[src/rtl/pipe_pkg.sv]
// Shared constants and sizing helpers for the pipe_buf slice.
package pipe_pkg;

  localparam int DEFAULT_XLEN  = 32;
  localparam int DEFAULT_DEPTH = 2;

  // Width needed to hold an occupancy value from 0 up to depth inclusive.
  function automatic int count_width(input int depth);
    return $clog2(depth + 1);
  endfunction

  // Pointer width; a single-entry buffer still needs a 1-bit pointer.
  function automatic int ptr_width(input int depth);
    return (depth > 1) ? $clog2(depth) : 1;
  endfunction

endpackage

[src/rtl/pipe_buf_ram.sv]
// Storage array for pipe_buf: one synchronous write port, one asynchronous read port.
// Contents are never cleared; the owner decides when a slot holds valid data.
module pipe_buf_ram #(
  parameter int XLEN  = 32,
  parameter int DEPTH = 2,
  parameter int AW    = 1
) (
  input  logic            clk_i,
  input  logic            we_i,
  input  logic [AW-1:0]   waddr_i,
  input  logic [XLEN-1:0] wdata_i,
  input  logic [AW-1:0]   raddr_i,
  output logic [XLEN-1:0] rdata_o
);

  logic [XLEN-1:0] mem [DEPTH];

  // Write the addressed slot on each enabled rising edge.
  always_ff @(posedge clk_i) begin
    if (we_i) begin
      mem[waddr_i] <= wdata_i;
    end
  end

  assign rdata_o = mem[raddr_i];

endmodule

[src/rtl/pipe_buf.sv]
// pipe_buf: valid/ready buffer between two pipeline stages with flush.
// Optional zero-latency pass-through when empty is enabled by defining PIPE_BUF_BYPASS_EN.
module pipe_buf
  import pipe_pkg::*;
#(
  parameter int XLEN  = DEFAULT_XLEN,
  parameter int DEPTH = DEFAULT_DEPTH
) (
  input  logic                          clk_i,
  input  logic                          rst_i,
  input  logic                          flush_i,
  input  logic                          in_valid_i,
  input  logic [XLEN-1:0]               in_data_i,
  output logic                          in_ready_o,
  output logic                          out_valid_o,
  output logic [XLEN-1:0]               out_data_o,
  input  logic                          out_ready_i,
  output logic [count_width(DEPTH)-1:0] count_o,
  output logic                          full_o,
  output logic                          empty_o
);

  localparam int CW = count_width(DEPTH);
  localparam int AW = ptr_width(DEPTH);
  localparam logic [AW-1:0] LAST_PTR   = AW'(DEPTH - 1);
  localparam logic [CW-1:0] FULL_COUNT = CW'(DEPTH);

  logic [AW-1:0]   wr_ptr;
  logic [AW-1:0]   rd_ptr;
  logic [CW-1:0]   count;
  logic            full;
  logic            empty;
  logic            bypass;
  logic            push;
  logic            pop;
  logic            ram_we;
  logic [XLEN-1:0] ram_rdata;

  // Pointers wrap explicitly so non power-of-two depths work.
  function automatic logic [AW-1:0] ptr_next(input logic [AW-1:0] p);
    return (p == LAST_PTR) ? '0 : p + AW'(1);
  endfunction

  assign full  = (count == FULL_COUNT);
  assign empty = (count == '0);

  // A flush empties the buffer anyway, so the producer is never held off by it.
  assign in_ready_o = !full || out_ready_i || flush_i;

`ifdef PIPE_BUF_BYPASS_EN
  assign bypass      = empty && out_ready_i;
  assign out_valid_o = empty ? (bypass && in_valid_i) : 1'b1;
  assign out_data_o  = (bypass && in_valid_i) ? in_data_i
                                              : (empty ? '0 : ram_rdata);
`else
  assign bypass      = 1'b0;
  assign out_valid_o = !empty;
  assign out_data_o  = empty ? '0 : ram_rdata;
`endif

  // A bypassed beat goes straight to the consumer and never touches storage.
  assign push   = in_valid_i && in_ready_o && !bypass;
  assign pop    = !empty && out_ready_i;
  assign ram_we = push && !flush_i && !rst_i;

  // Pointer and occupancy update; reset beats flush, flush beats push and pop.
  always_ff @(posedge clk_i) begin
    if (rst_i) begin
      wr_ptr <= '0;
      rd_ptr <= '0;
      count  <= '0;
    end else if (flush_i) begin
      wr_ptr <= '0;
      rd_ptr <= '0;
      count  <= '0;
    end else begin
      if (push) begin
        wr_ptr <= ptr_next(wr_ptr);
      end
      if (pop) begin
        rd_ptr <= ptr_next(rd_ptr);
      end
      case ({push, pop})
        2'b10:   count <= count + CW'(1);
        2'b01:   count <= count - CW'(1);
        default: count <= count;
      endcase
    end
  end

  pipe_buf_ram #(
    .XLEN  (XLEN),
    .DEPTH (DEPTH),
    .AW    (AW)
  ) u_ram (
    .clk_i   (clk_i),
    .we_i    (ram_we),
    .waddr_i (wr_ptr),
    .wdata_i (in_data_i),
    .raddr_i (rd_ptr),
    .rdata_o (ram_rdata)
  );

  assign count_o = count;
  assign full_o  = full;
  assign empty_o = empty;

endmodule

[config.mk]
export PLATFORM = ihp-sg13g2
export DESIGN_NAME = pipe_buf
export DESIGN_NICKNAME = d
export VERILOG_FILES = /design/src/rtl/pipe_pkg.sv /design/src/rtl/pipe_buf_ram.sv /design/src/rtl/pipe_buf.sv
export SDC_FILE = /design/constraint.sdc
export NUM_CORES = 1
export LEC_CHECK = 0
export BUFFER_PORTS_ARGS = -buffer_cell sg13g2_buf_1
export CELL_PAD_IN_SITES_DETAIL_PLACEMENT = 1
export CELL_PAD_IN_SITES_GLOBAL_PLACEMENT = 1
export CORE_ASPECT_RATIO = 1.1
export CORE_MARGIN = 20
export CORE_UTILIZATION = 42
export DETAILED_ROUTE_END_ITERATION = 10
export PLACE_DENSITY_LB_ADDON = 0.1
export SYNTH_ARGS = -nofsm -noshare
export SYNTH_HDL_FRONTEND = slang
export SYNTH_HIERARCHICAL = 1
export SYNTH_SLANG_ARGS = --single-unit
export TNS_END_PERCENT = 100
[constraint.sdc]
create_clock -name clk_i -period 1.1 [get_ports clk_i]
set_input_delay 0.165 -clock clk_i [delete_from_list [all_inputs] [get_ports clk_i]]
set_output_delay 0.165 -clock clk_i [all_outputs]
set_load 0.03 [all_outputs]
-- Word level (Yosys, flattened, before mapping)
Memories as Yosys holds them, arrays and structs flattened. A register that Yosys moved wholly into a read port is not among the register bits.
Cells that the tools add are included.
- bits in writable memories: 64
- memories: 1
- flip-flop bits (word level): 4
- ROM bits: 0
- output and inout bits: 38
- word-level logic and storage cells: 32
- bits of input ports: 37
- latch bits: 0
- mux-type cells: 8
- shift operators: 0
- magnitude comparators: 0
- div/mod/pow operators: 0
- equal/unequal tests: 3
- bitwise logic cells: 0
- multiply operators: 0
- add/subtract/negate cells: 4
- reduce and logical (&&, ||, !) cells: 13
- memory list (name ; depth ; bits a word ; rd ports ; clocked after Yosys merged registers in ; write ports ; RTL line ; RTL):
    u_ram.mem ; 2 ; 32 ; 1 ; 1 ; 1 ; pipe_buf_ram.sv:16 ; logic [XLEN-1:0] mem [DEPTH];
- operators with widths (cell ; number):
    32-bit 2-to-1 mux ; 1
    1-bit 2-to-1 mux ; 6
    2-bit == test (second input constant) ; 2
    1-bit logical AND ; 4
    1-bit zero test ; 4
    2-bit one-hot mux with 2 select lines ; 1
    1-bit adder (second input constant) ; 2
    2-bit by 1-bit adder with 2-bit output (second input constant) ; 1
    2-bit by 1-bit == test with 1-bit output (second input constant) ; 1
    2-bit zero test ; 1
    1-bit logical OR ; 2
    2-bit nonzero test ; 1
    2-bit OR reduction ; 1
    2-bit by 1-bit subtractor with 2-bit output (second input constant) ; 1

-- Longest topological paths before layout
Gate-level depths: netlist of the first run.
- depth after elaboration: 9
- mapped depth: 7
- depth with buffers taken out: 5

-- Cells and area by module
Netlist of the first run, hierarchy kept.
- modules (own cells, without submodules) (module ; cells an instance ; instances ; area each (µm²) ; seq. area each (µm²)):
    pipe_buf_ram ; 174 ; 1 ; 5221.8 ; 3135.3
    pipe_buf ; 67 ; 1 ; 785.6 ; 196.0

-- Worst setup path before layout of the first run
OpenSTA, ideal clock, no wires.
- path kind: reg2reg
- start: register count[0], in the netlist count_o[0]
- end: memory u_ram.mem[0][0]
- buffers on the path: 2
- stages on the path, launching flop included: 8
- data required time: 0.978 ns
- arrival: 1.078 ns
- clock period less this slack: 1.200 ns
- path slack: -0.100 ns
- setup time: 0.122 ns
- cells stage by stage: dfrbpq_1 > nand2b_2 > o21ai_1 > nor2_1 > nor2b_2 > buf_8 > buf_16 > mux2_1
- word-level cells in the longest chain between the ends: 9
- RTL lines (item ; RTL line ; RTL):
    from (decl) ; pipe_buf.sv:30 ; logic [CW-1:0] count;
    from (signal assigned) ; pipe_buf.sv:84 ; 2'b10: count <= count + CW'(1);
    from (signal assigned) ; pipe_buf.sv:85 ; 2'b01: count <= count - CW'(1);
    from (signal assigned) ; pipe_buf.sv:86 ; default: count <= count;
    2-bit == test ; pipe_buf.sv:44 ; assign full = (count == FULL_COUNT);
    1-bit zero test ; pipe_buf.sv:48 ; assign in_ready_o = !full || out_ready_i || flush_i;
    1-bit logical OR (2 in a row) ; pipe_buf.sv:48 ;
    1-bit logical AND ; pipe_buf.sv:62 ; assign push = in_valid_i && in_ready_o && !bypass;
    1-bit logical AND (2 in a row) ; pipe_buf.sv:64 ; assign ram_we = push && !flush_i && !rst_i;
    via ram_we ; pipe_buf.sv:36 ; logic ram_we;
    1-bit 2-to-1 mux ; pipe_buf_ram.sv:20 ; if (we_i) begin
    1-bit 2-to-1 mux (implied by the code) ; pipe_buf_ram.sv:21 ; mem[waddr_i] <= wdata_i;
    to (decl) ; pipe_buf_ram.sv:16 ;
The timed path passes the listed nets, and every way through them passes these cells.

-- Worst setup path in the final report of the first run
- start: register count[0], in the netlist count_o[0]
- end: output port out_data_o[9]
- word-level cells in the longest chain between the ends: 2
- RTL lines (item ; RTL line ; RTL):
    2-bit zero test ; pipe_buf.sv:45 ; assign empty = (count == '0);
    32-bit 2-to-1 mux ; pipe_buf.sv:58 ; assign out_data_o = empty ? '0 : ram_rdata;
    to (decl) ; pipe_buf.sv:16 ; output logic [XLEN-1:0] out_data_o,
Every way passes these cells.

==> results of run 1 <==
cells by family (layout without fill, tap and decap cells):
family	count (synthesis)	count (layout)	share of synthesized area (%)
AND/OR/NAND/NOR	49	49	7.61
AO/OA/AOI/OAI	6	6	0.966
buffers and inverters	17	172	5.89
multiplexers	97	97	29.4
XOR/XNOR	2	2	0.483
flip-flops	68	68	55.5
other	2	68	0.242
metrics by stage:
stage | area, um^2 | util, % | std cells | TNS [ns] | hold slack, ns
after floorplan | 6490 | - | 307 | -0.522 | 0.287
after global placement | 7110 | 51.6 | 400 | -0.0133 | 0.308
after detailed placement | 7110 | 51.6 | 400 | -0.208 | 0.310
after CTS | 8320 | 60.5 | 453 | -6.57 | 0.0141
after global routing | 8860 | 64.4 | 462 | -14.64 | 0.00350
final | 8860 | 64.4 | 462 | -6.68 | 0.0298
final timing paths:
path,from,to,slack [ns],cells after the start
worst max-delay path,count_o[0],out_data_o[9],-0.17,7
worst min-delay path,in_data_i[30],u_ram/mem[1][30],0.03,2
worst max register to register,count_o[1],wr_ptr,-0.07,10
worst min register to register,u_ram/mem[0][28],u_ram/mem[0][28],0.32,1
synthesized netlist by cell type, drive strengths merged:
library cell and count:
and2 1, o21ai 3, dfrbpq 68, nand2b 2
nor2 7, or3 1, xor2 1, tiehi 2
nand2 1, and3 1, or2 1, mux2 97
inv 3, xnor2 1, nor2b 34, a21oi 2
buf 14, nor4 1, a21o 1
what timing repair did:
item | in CTS | in global routing
setup buffers | 21 | 9
pin swaps | 3 | 3
gates resized for setup | 106 | 67
setup endpoints to repair | 58 | 102
hold endpoints to repair | 0 | 0
gates cloned | 0 | 0
registers in the layout, summed over array words and instances, names as in the netlist:
| signal | count |
|---|---|
| u_ram/mem | 64 |
| count_o | 2 |
| rd_ptr | 1 |
| wr_ptr | 1 |
power breakdown:
part           internal (W)  switching [W]
Clock               0.00116       0.000736
Combinational      0.000738       0.000325
Sequential          0.00398       0.000168
Total               0.00587        0.00123
routing by layer:
metal,track usage [%],vias to the layer above
Metal3,8.81,7
Metal4,0,0
Metal1,-,1254
Metal5,0,-
Metal2,17.0,963
layout make-up:
class / count / area [um^2]
tie cells: 68 / 494
repair buffers: 137 / 2140
clock buffers: 20 / 414
clock inverters: 12 / 65.3
fillers: 770 / 4900
multi-input cells: 154 / 2400
inverters: 3 / 16.3
flip-flops and latches: 68 / 3340
==> impl_metrics.py, run 1 <==
metrics = {
    "route": {
        "drt_iter0_drc": 80,
        "vias": 2224,
        "wirelength_um": 11700,
        "vias_per_cell": 4.81,
        "routed.top_layer": "Metal4",
        "wl_metal3_um": 4430,
        "drc": 0,
        "antenna_left": 0,
        "drt_pass1_iterations": 3,
        "wl_per_cell_um": 25.3,
        "wl_metal2_um": 7210,
        "wl_metal4_um": 21,
    },
    "synth": {
        "ys_ff_latch": 68,
        "synth_cell_type_count": 25,
        "yosysSeqAreaShare_pct": 55.5,
        "yosys-top-cells-area": "dfrbpq_1, mux2_1, nor2b_1, buf_8, buf_16",
        "synth_top_cell_area_share_pct": 55.5,
        "synth_cells": 241,
        "synth_warnings": 4,
        "yosys.area.top_type": "dfrbpq_1",
        "syn_area_um2": 6010,
        "syn-mean-instance-area_um2": 24.9,
    },
    "cts": {
        "clkTransAtPathRegs_ns": 0.03,
        "tritoncts": "built",
        "ctsHtreeMaxLevel": 4,
        "clock_latency_ns": 0.34,
        "cts.sinks": 68,
        "cts-root-buf": "buf_4",
        "clock_path_buffers": 2,
        "postCtsHoldBufs": 0,
        "cts_buffers": 17,
    },
    "die": {
        "die_w_um": 154,
        "die_h_um": 165,
        "core.rowCount": 32,
        "core_area_um2": 13800,
        "tap_cells": 0,
        "io-pin-count": 75,
        "dieArea_um2": 25500,
        "initial_core_util_pct": 43.7,
    },
    "placement": {
        "gp_congestion": 0.528,
        "place_hpwl_um": 8440,
        "pre_cts_ws_ns": -0.0220,
        "io_buffers": 74,
    },
    "pwr": {
        "powerDensity_nw_per_um2": 801,
        "peakVddDrop_uv": 6870,
        "leakagePower_nw": 356,
        "power_w": 0.00710,
    },
    "cells_and_area": {
        "layout_commonest_cell": "mux2_1",
        "n_antenna_cell": 0,
        "drive_above_1_share_pct": 27.1,
        "syn_to_final_growth_pct": 47.5,
        "nNetsFinal": 486,
        "final_cell_mix": "mux2_1, buf_1, tiehi",
    },
    "timing": {
        "rsz0062_at_grt": "yes",
        "worst_pin_slew_ns": 0.214,
        "setup_ws_ns": -0.167,
        "slew-limit-headroom_pct": 91.5,
        "fin_crit_sh_pct": 115,
        "finalSetupViolations": 97,
        "hold_viol": 0,
        "finalMaxSlewViolations": 0,
        "period_minus_slack_ns": 1.27,
        "drv_fanout": 1,
        "max_freq_ghz": 0.789,
        "fin_skew_ns": 0.00249,
    },
    "setup_path": {
        "critPathBufInv": 5,
        "path_cells": "buf_8 > nor2_2 > buf_2 > buf_8 > buf_1 > nor2b_1 > buf_2",
        "critPathMaxStageDelay_ns": 0.19,
        "worst_ep_arrival_time_ns": 1.10,
        "path_class": "flop to primary output",
        "endpoint_kind": "primary output",
        "worstSetupStartpointType": "flop",
        "crit_slowest_cell": "dfrbpq_2",
        "cp_max_fo": 7,
        "cp_top_family": "buffers and inverters",
        "cp_data_required_time_ns": 0.94,
    },
    "global_route": {
        "grt_overflow": 0,
        "grt_pass1_vias": 2483,
        "grt_pass1_wl_um": 17000,
        "antenna_found_initial": 0,
        "grt_usage_pct": 6.16,
        "grt_max_degree": 17,
    },
    "worst_hold_path": {
        "holdCritPathClass": "primary input to flop",
    },
    "job": {
        "max_cap_viol_count": 0,
    },
    "status": {
        "violations": "max-fanout violations, negative setup slack",
        "outcome": "complete, but fails checks",
    },
}
Power figures use the tool's default switching activity.
==> inputs of run 2 (changes only) <==
- CORE_ASPECT_RATIO: 1.1 -> 0.5
==> impl_metrics.py, run 2 (synthesized netlist as in run 1, its figures left out) <==
metrics = {
    "status": {
        "outcome": "complete, but fails checks",
        "violations": "max-fanout violations, negative setup slack",
    },
    "global_route": {
        "antenna_found_initial": 0,
        "grt_use_metal4_pct": 0,
        "grt_overflow": 0,
        "grt_use_metal3_pct": 10.3,
        "grt_usage_pct": 6.54,
        "use_metal2_pct": 16.7,
        "grt_pass1_wl_um": 19100,
        "grt_max_degree": 17,
        "grt-busiest-layer": "Metal2",
        "grt_pass1_vias": 2695,
    },
    "die": {
        "dieArea_um2": 26100,
        "core_area_um2": 13400,
        "die_w_um": 209,
        "initial_core_util_pct": 44.8,
        "tap_cells": 0,
        "io-pin-count": 75,
        "core.rowCount": 21,
        "die_h_um": 125,
    },
    "setup_path": {
        "worstSetupStartpointType": "flop",
        "path_class": "flop to primary output",
        "r2r_slack_ns": -0.08,
        "r2r-end": "u_ram/mem[1][19]",
        "reg2reg_depth": 8,
        "r2r-start": "count_o[0]",
        "endpoint_kind": "primary output",
        "cp_max_fo": 6,
        "worst_ep_arrival_time_ns": 1.03,
        "cp_data_required_time_ns": 0.94,
    },
    "cts": {
        "cts_buffers": 17,
        "ctsHtreeMaxLevel": 4,
        "clock_latency_ns": 0.30,
        "tritoncts": "built",
        "cts-root-buf": "buf_8",
        "clock_path_buffers": 2,
        "cts.sinks": 68,
        "clkTransAtPathRegs_ns": 0.03,
    },
    "job": {
        "max_cap_viol_count": 0,
    },
    "timing": {
        "fin_crit_sh_pct": 108,
        "fin_skew_ns": 0.00422,
        "slew-limit-headroom_pct": 93.1,
        "hold_viol": 0,
        "finalMaxSlewViolations": 0,
        "worst_pin_slew_ns": 0.172,
        "setup_ws_ns": -0.0926,
        "max_freq_ghz": 0.839,
        "period_minus_slack_ns": 1.19,
        "finalSetupViolations": 82,
        "rsz0062_at_grt": "yes",
        "drv_fanout": 1,
        "tns_ns": -4.86,
    },
    "cells_and_area": {
        "multi_input_area_um2": 2390,
        "final_cell_mix": "mux2_1, tiehi, dfrbpq_1",
        "drive_above_1_share_pct": 26.2,
        "largest_register_ff_count": 64,
        "layout_commonest_cell": "mux2_1",
        "regArea_um2": 3330,
        "nNetsFinal": 477,
        "n_antenna_cell": 0,
        "top_register": "u_ram/mem",
        "fillers": 729,
        "instances_no_fill": 450,
        "syn_to_final_growth_pct": 52.5,
    },
    "placement": {
        "io_buffers": 74,
        "placed_cells": 399,
        "place_hpwl_um": 8730,
        "gp_congestion": 0.526,
    },
    "worst_hold_path": {
        "holdCritPathClass": "primary input to flop",
        "hold_end": "u_ram/mem[0][18]",
        "whs_path_depth": 2,
        "hp-start": "in_data_i[18]",
    },
    "route": {
        "drc": 0,
        "wl_per_cell_um": 27.1,
        "drt_iter0_drc": 56,
        "antenna_left": 0,
        "wirelength_um": 12200,
        "vias": 2303,
        "vias_per_cell": 5.12,
        "drt_pass1_iterations": 4,
    },
    "pwr": {
        "peakVddDrop_uv": 19800,
        "leakagePower_nw": 321,
        "powerDensity_nw_per_um2": 908,
    },
}
run 2: cell count changes in the layout (fill, tap and decap cells not counted), sizes merged:
cell,previous run,this run
buf,157,145
run 2: area by class of cell:
type / count / area share (%)
clock inverter: 12 / 0.713
timing repair buffer: 128 / 23.0
inverter: 3 / 0.317
clock buffer: 17 / 8.18
sequential: 68 / 36.4
multi-input combinational: 154 / 26.1
tie: 68 / 5.39
run 2: worst max-delay path by stage:
stage	to	slack, ns	from	depth (start not counted)
floorplan	u_ram/mem[0][0]	-0.02	count_o[0]	7
global placement	u_ram/mem[1][17]	0.008	count_o[0]	7
detailed placement	u_ram/mem[0][24]	-0.04	flush_i	7
CTS	out_data_o[29]	-0.12	count_o[0]	6
global route	out_data_o[18]	-0.16	count_o[0]	6
finish	out_data_o[30]	-0.09	count_o[0]	6
run 2: through the flow:
stage	hold slack (ns)	cell area, um^2	util, %	total power [W]	setup slack [ns]
2_1_floorplan	0.287	6490	-	0.00478	-0.0174
3_3_place_gp	0.308	7120	53.1	0.00496	0.00817
3_5_place_dp	0.309	7120	53.1	0.00501	-0.0371
4_1_cts	0.0554	8720	65.0	0.00827	-0.122
5_1_grt	0.0461	9160	68.3	0.00860	-0.159
6_report	0.0701	9160	68.3	0.00832	-0.0926
run 2: layer usage:
layer   wire length, um  vias to the layer above
Metal1                -                     1233
Metal2             7140                     1055
Metal3             5000                       15
Metal4               59                        0
Metal5                0                        -
run 2: what timing repair did:
| item | 4_1_cts | 5_1_grt |
|---|---|---|
| resized for setup | 95 | 68 |
| setup buffers | 21 | 8 |
| hold buffers | 0 | 0 |
| endpoints found under the setup margin | 87 | 100 |
| pin swaps | 3 | 3 |
| gates cloned | 0 | 0 |
run 2: worst max-delay path, stage by stage, from the launching register on:
cell and delay, ns:
dfrbpq_2 0.19, buf_8 0.08, nor2_2 0.12, buf_8 0.12
buf_2 0.08, nor2b_1 0.03, buf_2 0.11
run 2: power breakdown:
| group | switching [W] | total [W] | internal [W] |
|---|---|---|---|
| Sequential | 0.000172 | 0.00415 | 0.00398 |
| Clock | 0.000914 | 0.00312 | 0.00221 |
| Combinational | 0.000329 | 0.00105 | 0.000722 |
==> inputs of run 3 (changes only) <==
- SKIP_LAST_GASP: unset -> 1
==> impl_metrics.py, run 3 (synthesized netlist as in run 1, its figures left out) <==
metrics = {
    "timing": {
        "max_freq_ghz": 0.837,
        "fin_crit_sh_pct": 109,
        "setup_ws_ns": -0.0946,
        "period_minus_slack_ns": 1.19,
        "fin_skew_ns": 0.00341,
        "finalMaxSlewViolations": 0,
        "hold_viol": 0,
        "finalSetupViolations": 85,
        "slew-limit-headroom_pct": 93.2,
        "drv_fanout": 1,
        "rsz0062_at_grt": "yes",
        "worst_pin_slew_ns": 0.172,
    },
    "cells_and_area": {
        "regArea_um2": 3330,
        "multi_input_area_um2": 2390,
        "drive_above_1_share_pct": 25.8,
        "largest_register_ff_count": 64,
        "final_cell_mix": "mux2_1, tiehi, dfrbpq_1",
        "fillers": 731,
        "layout_commonest_cell": "mux2_1",
        "n_antenna_cell": 0,
        "top_register": "u_ram/mem",
        "syn_to_final_growth_pct": 52.4,
        "nNetsFinal": 477,
        "instances_no_fill": 450,
    },
    "placement": {
        "placed_cells": 399,
        "io_buffers": 74,
        "gp_congestion": 0.526,
        "pre_cts_ws_ns": -0.0371,
        "place_hpwl_um": 8730,
    },
    "setup_path": {
        "endpoint_kind": "primary output",
        "worst_ep_arrival_time_ns": 1.03,
        "worstSetupStartpointType": "flop",
        "r2r_slack_ns": -0.09,
        "cp_data_required_time_ns": 0.94,
        "cp_max_fo": 6,
        "path_class": "flop to primary output",
    },
    "pwr": {
        "leakagePower_nw": 322,
        "power_w": 0.00832,
        "peakVddDrop_uv": 19700,
        "powerDensity_nw_per_um2": 909,
    },
    "route": {
        "wl_metal4_um": 26,
        "wl_metal3_um": 5000,
        "vias_per_cell": 5.10,
        "drt_pass1_iterations": 4,
        "drt_iter0_drc": 75,
        "drc": 0,
        "wl_per_cell_um": 27.1,
        "wl_metal2_um": 7160,
        "wirelength_um": 12200,
        "routed.top_layer": "Metal4",
        "vias": 2295,
        "antenna_left": 0,
    },
    "global_route": {
        "grt_max_degree": 17,
        "grt_overflow": 0,
        "grt_usage_pct": 6.55,
        "antenna_found_initial": 0,
        "grt_pass1_vias": 2696,
        "grt_pass1_wl_um": 19100,
    },
    "cts": {
        "cts.sinks": 68,
        "clock_path_buffers": 2,
        "tritoncts": "built",
        "clock_latency_ns": 0.30,
        "ctsHtreeMaxLevel": 4,
        "cts_buffers": 17,
        "cts-root-buf": "buf_8",
        "clkTransAtPathRegs_ns": 0.03,
        "postCtsHoldBufs": 0,
    },
    "die": {
        "core.rowCount": 21,
        "io-pin-count": 75,
        "die_h_um": 125,
        "core_area_um2": 13400,
        "initial_core_util_pct": 44.8,
        "dieArea_um2": 26100,
        "die_w_um": 209,
        "tap_cells": 0,
    },
    "status": {
        "outcome": "complete, but fails checks",
        "violations": "max-fanout violations, negative setup slack",
    },
    "worst_hold_path": {
        "holdCritPathClass": "primary input to flop",
    },
    "job": {
        "max_cap_viol_count": 0,
    },
}
## run 3: worst paths after layout
kind,to,from,cells past startpoint
worst max-delay path,out_data_o[30],count_o[0],6
worst min-delay path,u_ram/mem[0][18],in_data_i[18],2
worst max register to register,u_ram/mem[1][19],count_o[0],8
worst min register to register,u_ram/mem[1][30],u_ram/mem[1][30],1
## run 3: final cells by class
class | instances | share of cell area, %
Clock buffer | 17 | 8.19
Clock inverter | 12 | 0.714
Inverter | 3 | 0.317
Multi-Input combinational cell | 154 | 26.1
Sequential cell | 68 | 36.4
Tie cell | 68 | 5.39
Timing Repair Buffer | 128 | 22.9
## run 3: through the flow
| stage | TNS [ns] | hold WS [ns] | util (%) | cell area (um^2) |
|---|---|---|---|---|
| 3_3_place_gp | 0 | 0.308 | 53.1 | 7120 |
| 4_1_cts | -5.63 | 0.0554 | 64.7 | 8680 |
| 5_1_grt | -11.47 | 0.0462 | 68.2 | 9150 |
| 3_5_place_dp | -0.707 | 0.309 | 53.1 | 7120 |
| 6_report | -5.15 | 0.0713 | 68.2 | 9150 |
| 2_1_floorplan | -0.522 | 0.287 | - | 6490 |
## run 3: repair_timing
| item | in CTS | in global routing |
|---|---|---|
| hold endpoints to repair | 0 | 0 |
| pin swaps | 3 | 3 |
| gates resized for setup | 87 | 73 |
| gates cloned | 0 | 0 |
| setup endpoints to repair | 87 | 100 |
| setup buffers | 21 | 8 |
## run 3: power by group
part | internal (W) | switching [W]
Clock | 0.00221 | 0.000912
Combinational | 0.000721 | 0.000330
Sequential | 0.00398 | 0.000170
Total | 0.00691 | 0.00141
## run 3: routing by layer
metal / vias to the layer above / global-route usage [%]
Metal1: 1231 / -
Metal2: 1056 / 16.7
Metal3: 8 / 10.3
Metal4: 0 / 0
Metal5: - / 0
## run 3: critical path, stage by stage (launching register included)
cell,delay [ns]
dfrbpq_2,0.19
buf_8,0.07
nor2_2,0.12
buf_8,0.13
buf_2,0.08
nor2b_1,0.03
buf_2,0.11
